**src/rtl/pipe_stage_skid_reg.sv**
```systemverilog
// Pipeline stage register with valid/ready handshake, 2-entry skid buffer and flush.
// Optional performance counters are enabled by defining PIPE_STAGE_PERF_EN.
module pipe_stage_skid_reg #(
  parameter int               WIDTH      = 32,
  parameter logic [WIDTH-1:0] RESET_DATA = '0,
  parameter int               CNT_W      = 16
) (
  input  logic             clk,
  input  logic             rst_n,
  input  logic             flush,
  input  logic             in_valid,
  output logic             in_ready,
  input  logic [WIDTH-1:0] in_data,
  output logic             out_valid,
  input  logic             out_ready,
  output logic [WIDTH-1:0] out_data
`ifdef PIPE_STAGE_PERF_EN
  ,
  input  logic             cnt_clr,
  output logic [CNT_W-1:0] stall_cnt,
  output logic [CNT_W-1:0] bubble_cnt
`endif
);

  if (WIDTH < 1 || CNT_W < 1) begin : g_bad_param
    $error("pipe_stage_skid_reg: WIDTH and CNT_W must be at least 1");
  end

  logic             main_v_q, main_v_d;
  logic             skid_v_q, skid_v_d;
  logic             in_ready_q, in_ready_d;
  logic [WIDTH-1:0] out_data_q, out_data_d;
  logic [WIDTH-1:0] skid_d_q, skid_d_d;
  logic             acc, drn;

  assign acc = in_valid & in_ready_q;
  assign drn = main_v_q & out_ready;

  always_comb begin
    main_v_d   = main_v_q;
    skid_v_d   = skid_v_q;
    out_data_d = out_data_q;
    skid_d_d   = skid_d_q;
    if (flush) begin
      main_v_d = 1'b0;
      skid_v_d = 1'b0;
    end else if (!main_v_q) begin
      if (acc) begin
        main_v_d   = 1'b1;
        out_data_d = in_data;
      end
    end else if (drn) begin
      if (skid_v_q) begin
        // in_ready is low while the skid is full, so no accept can coincide
        out_data_d = skid_d_q;
        skid_v_d   = 1'b0;
      end else if (acc) begin
        out_data_d = in_data;
      end else begin
        main_v_d = 1'b0;
      end
    end else if (acc) begin
      skid_d_d = in_data;
      skid_v_d = 1'b1;
    end
    in_ready_d = !skid_v_d;
  end

  always_ff @(posedge clk or negedge rst_n) begin
    if (!rst_n) begin
      main_v_q   <= 1'b0;
      skid_v_q   <= 1'b0;
      in_ready_q <= 1'b1;
      out_data_q <= RESET_DATA;
      skid_d_q   <= RESET_DATA;
    end else begin
      main_v_q   <= main_v_d;
      skid_v_q   <= skid_v_d;
      in_ready_q <= in_ready_d;
      out_data_q <= out_data_d;
      skid_d_q   <= skid_d_d;
    end
  end

  assign in_ready  = in_ready_q;
  assign out_valid = main_v_q;
  assign out_data  = out_data_q;

`ifdef PIPE_STAGE_PERF_EN
  logic [CNT_W-1:0] stall_cnt_q, stall_cnt_d;
  logic [CNT_W-1:0] bubble_cnt_q, bubble_cnt_d;

  // Saturating counters; clear wins over increment, flush has no effect
  always_comb begin
    stall_cnt_d  = stall_cnt_q;
    bubble_cnt_d = bubble_cnt_q;
    if (cnt_clr) begin
      stall_cnt_d  = '0;
      bubble_cnt_d = '0;
    end else begin
      if (main_v_q && !out_ready && stall_cnt_q != '1)
        stall_cnt_d = stall_cnt_q + CNT_W'(1);
      if (!main_v_q && bubble_cnt_q != '1)
        bubble_cnt_d = bubble_cnt_q + CNT_W'(1);
    end
  end

  always_ff @(posedge clk or negedge rst_n) begin
    if (!rst_n) begin
      stall_cnt_q  <= '0;
      bubble_cnt_q <= '0;
    end else begin
      stall_cnt_q  <= stall_cnt_d;
      bubble_cnt_q <= bubble_cnt_d;
    end
  end

  assign stall_cnt  = stall_cnt_q;
  assign bubble_cnt = bubble_cnt_q;
`endif

endmodule

```
**config.mk**
```make
export PLATFORM = ihp-sg13g2
export DESIGN_NAME = pipe_stage_skid_reg
export DESIGN_NICKNAME = d
export VERILOG_FILES = /design/src/rtl/pipe_stage_skid_reg.sv
export SDC_FILE = /design/constraint.sdc
export NUM_CORES = 1
export LEC_CHECK = 0
export BUFFER_PORTS_ARGS = -buffer_cell sg13g2_buf_2
export CAP_MARGIN = 20
export CELL_PAD_IN_SITES_DETAIL_PLACEMENT = 0
export CELL_PAD_IN_SITES_GLOBAL_PLACEMENT = 1
export CORE_MARGIN = 24
export CORE_UTILIZATION = 41
export DETAILED_ROUTE_END_ITERATION = 8
export HOLD_SLACK_MARGIN = 0.06
export PLACE_DENSITY_LB_ADDON = 0.3
export RECOVER_POWER = 25
export SYNTH_ARGS = -nofsm -noshare
export SYNTH_HDL_FRONTEND = slang
export SYNTH_SLANG_ARGS = --single-unit
```
**constraint.sdc**
```tcl
create_clock -name clk -period 1 [get_ports clk]
set_input_delay 0.05 -clock clk [delete_from_list [all_inputs] [get_ports clk]]
set_output_delay 0.05 -clock clk [all_outputs]
set_load 0.05 [all_outputs]
```
# After elaboration in Yosys (flattened, before gate mapping)
# Index checks and enable logic that the tools add are counted.
dict set report classes {
  multipliers 0
  n_addsub 0
  shifts 0
  eq_ne 1
  magnitude_cmp 0
  div 0
  n_mux 13
  n_bitwise 4
  reduce_logical 3
}
# operator count
set op_table {}
lappend op_table {{two-way mux 32 bit} 4}
lappend op_table {{two-way mux 1 bit} 9}
lappend op_table {{AND reduction 4 bit} 1}
lappend op_table {{bitwise AND 1 bit} 2}
lappend op_table {{inequality test 2 x 1 -> 1 bit (second input constant)} 1}
lappend op_table {{inverter 1 bit} 2}
lappend op_table {{AND reduction 2 bit} 1}
lappend op_table {{zero test 1 bit} 1}
dict set report totals {
  mem_bits_rw 0
  n_memories 0
  register_bits 67
  latch_bits 0
  mem_bits_ro 0
  in_bits 37
  out_inout_bits 34
  elab_cells 26
}

# Depth between registers and ports, before layout
dict set report logic_depth {
  depth_word 6
  ltp_mapped 5
  depth_no_buf 3
}

# Least setup slack after synthesis
# Ideal clock, no wire load.
dict set report synth_path {
  kind {register -> register}
  start {register main_v_q (netlist: out_valid)}
  end {register out_data_q[0] (netlist: out_data[0])}
  required_ns 0.877
  period_less_slack_ns 1.166
  path_slack_ns -0.166
  arrival_ns 1.043
  path_buffers 2
  path_stages_with_launch 6
  setup_ns 0.123
  path_cell_list {dfrbpq_1 -> nand2_2 -> a221oi_1 -> buf_2 -> buf_8 -> mux2_1}
}
dict set report synth_between {
  elab_chain_cells 3
  elab_cells_between_ends 4
  cone_classes {eq/ne (1); mux (1); bitwise (1); reduce/logical (1)}
}
# item line_no
set synth_lines {}
lappend synth_lines {{from (decl)} 29} ;# logic main_v_q, main_v_d;
lappend synth_lines {{from (signal assigned)} 77} ;# main_v_q <= main_v_d;
lappend synth_lines {{bitwise AND 1 bit} 37} ;# assign drn = main_v_q & out_ready;
lappend synth_lines {{inequality test 2 x 1 -> 1 bit (no source line)} -}
lappend synth_lines {{AND reduction 2 bit (no source line)} -}
lappend synth_lines {{to (signal assigned)} 80} ;# out_data_q <= out_data_d;
lappend synth_lines {{to (decl)} 32} ;# logic [WIDTH-1:0] out_data_q, out_data_d;
# Several ways; a longest one is shown, not always the timed one.
# A chain may end at the register's enable or synchronous reset.

# Worst setup path in the final report
dict set report layout_path {
  start {register in_ready_q (netlist: in_ready)}
  end {register out_data_q[14] (netlist: out_data[14])}
}
dict set report layout_between {
  elab_chain_cells 5
}
# item line_no
set layout_lines {}
lappend layout_lines {{from (decl)} 31} ;# logic in_ready_q, in_ready_d;
lappend layout_lines {{from (signal assigned)} 79} ;# in_ready_q <= in_ready_d;
lappend layout_lines {{bitwise AND 1 bit *} 36} ;# assign acc = in_valid & in_ready_q;
lappend layout_lines {{two-way mux 32 bit *} -}
lappend layout_lines {{two-way mux 32 bit (2 in a row)} -}
lappend layout_lines {{two-way mux 32 bit *} -}
# Mark *: on every way between the ends. The rest lies on a longest branch, timed or not. The select of a mux whose other input is x is not followed.

==> results.toml <==
[worst_setup_path]
timing.rr.end = "out_data[14]"
end_kind = "register"
reg2reg_slack_ps = -40
critPathMaxFanout = 8
timing.critical_path.required_ps = 1210
critPathArrivalTime_ps = 1250
critPathKind = "reg2reg"
startpoint_type = "register"
r2r_start = "in_ready"
r2r_cells = 5

[global_routing]
grt_pass1_wl_um = 15400
grt_pass1_vias = 2336
grt_max_degree = 17
antenna_found_initial = 0
grt_util_all_layers_pct = 5.39
grt_overflow = 0

[synth]
syn-num-nets = 224
postSynthCellCount = 187
synth_compound_area_share_pct = 0.784
synthXorXnorAreaFrac_pct = 0
yosysWarningCount = 1
syn_area_um2 = 5320
synth-seq-cells = 67
muxShareOfSynthArea_pct = 32.7
synth.avg_cell_area_um2 = 28.5
synth_simple_gate_area_share_pct = 1.09
ys_seq_area_share_pct = 61.7
synth_comb_area_leader = "multiplexers"
synth.distinct_cells = 13

[route]
drt-total-wl_um = 9810
drt_iter0_drc = 52
via_count = 1922
drtAntennaViolNets = 0
drt-wirelength-per-cell_um = 27.3
drc = 0
viasPerCell = 5.35
firstDrtPassIters = 4

[timing]
setup_viol = 46
worstMarginPinSlew_ps = 247
fin_skew_ps = 5.83
drv_slew = 0
finalHoldViolations = 0
whs_ps = 185
post-route-period-util_pct = 104
rsz0062_at_grt = "true"
finalSetupTns_ps = -719
maxSlewHeadroom_pct = 90.2
fin_crit_ps = 1040
fanout_violations = 1
fin_ws_ps = -36.9
fmax_mhz = 964

[clock_tree]
cts_buffers = 17
cts_tree = "built"
clk_latency_ps = 330
htreeDepth = 4
clk_path_buf_depth = 2
clk_pin_slew_ps = 30
clkSinkCount = 67
clock-root-buffer = "buf_4"

[placement]
dp_slack_ps = -67.8
hpwl_um = 7260
port_buffers = 70
gp_congestion = 0.544

[pwr]
ir_drop_mv = 11.4
p_leak_uw = 0.381
powerDensity_nw_per_um2 = 1060

[floorplan]
core_area_um2 = 12500
start_util_pct = 42.7
dieArea_um2 = 26200
pin_count = 71
die_height_um = 162
taps = 0
num_rows = 29
die_width_um = 162

[hold_path]
hp-start = "in_valid"
whs_endpoint = "skid_v_q"
hold_path_class = "in2reg"
min_path_cells = 6

[status]
failed_checks = "max-fanout violations, negative setup slack"
status = "finished with violations"

[final_layout]
syn2layout_area_growth_pct = 40.9
nets = 385
final_core_util_pct = 60.1
drive_gt1_share_pct = 30.6
diodes = 0

[run]
drv_cap = 0
Yosys cell counts:
cell | count | share of area [%]
buf_1 | 3 | 0.41
buf_2 | 2 | 0.34
inv_1 | 3 | 0.31
nor4_1 | 1 | 0.20
a21oi_1 | 2 | 0.34
nand2b_1 | 2 | 0.34
mux2_1 | 96 | 33
buf_8 | 6 | 2.7
o21ai_1 | 1 | 0.17
a221oi_1 | 1 | 0.27
or2_1 | 2 | 0.34
dfrbpq_1 | 67 | 62
nand2_2 | 1 | 0.20
cell type report:
class | instances | area, µm²
clock buffer | 17 | 392
sequential | 67 | 3280
clock inverter | 13 | 70.8
multi-input combinational | 106 | 1860
fill | 602 | 4970
timing repair buffer | 153 | 1880
inverter | 3 | 16.3
sequential cells by signal (all words and copies together) (netlist names):
register and flops:
skid_d_q 32, out_data 32, in_ready 1, out_valid 1, skid_v_q 1
kinds of logic (layout without fill, tap and decap cells):
group / count (synthesis) / in the layout
AOI/OAI and AO/OA: 4 / 4
buffers and inverters: 14 / 186
DFF: 67 / 67
muxes: 96 / 96
and+or+nand+nor: 6 / 6
metrics by stage:
| stage | total power [µW] | cells | area, µm² |
|---|---|---|---|
| 2_1_floorplan | 5420 | 187 | 5320 |
| 3_3_place_gp | 5850 | 282 | 6160 |
| 6_report | 7940 | 359 | 7500 |
| 3_5_place_dp | 5870 | 282 | 6160 |
| 4_1_cts | 8000 | 358 | 7350 |
| 5_1_grt | 8270 | 359 | 7500 |
report_power, final:
| part | switching, µW | internal [µW] |
|---|---|---|
| Clock | 764 | 1240 |
| Combinational | 700 | 650 |
| Sequential | 192 | 4390 |
critical path, cell delays in order, from the launching register on:
cell and delay, ps:
dfrbpq_1 170, nand2b_2 120, a221oi_1 200, buf_4 180, buf_16 90, mux2_1 150
routing by layer:
layer	vias to the layer above	wire length [µm]	track usage, %
Metal5	-	0	0
Metal1	1064	-	-
Metal3	11	4600	9.30
Metal2	847	5180	12.6
Metal4	0	29	0
cell usage in the layout, fill, tap and decap left out, drive strengths merged:
master / count
dfrbpq: 67
nand2b: 2
inv: 16
a221oi: 1
o21ai: 1
nor4: 1
nand2: 1
a21oi: 2
or2: 2
buf: 134
dlygate4sd3: 36
mux2: 96
what timing repair did:
action	4_1_cts	5_1_grt
setup buffers	10	1
pin swaps	1	1
endpoints found under the hold margin	77	0
endpoints found under the setup margin	48	64
hold buffers	36	0
resized for setup	5	13
how the worst max path moves through the flow:
stage | startpoint | endpoint | cells after the start
2_1_floorplan | out_valid | out_data[0] | 5
3_3_place_gp | in_ready | skid_d_q[0] | 5
3_5_place_dp | in_ready | out_data[18] | 5
4_1_cts | in_ready | out_data[14] | 5
5_1_grt | in_ready | out_data[14] | 5
6_report | in_ready | out_data[14] | 5
Power figures use the tool's default switching activity.
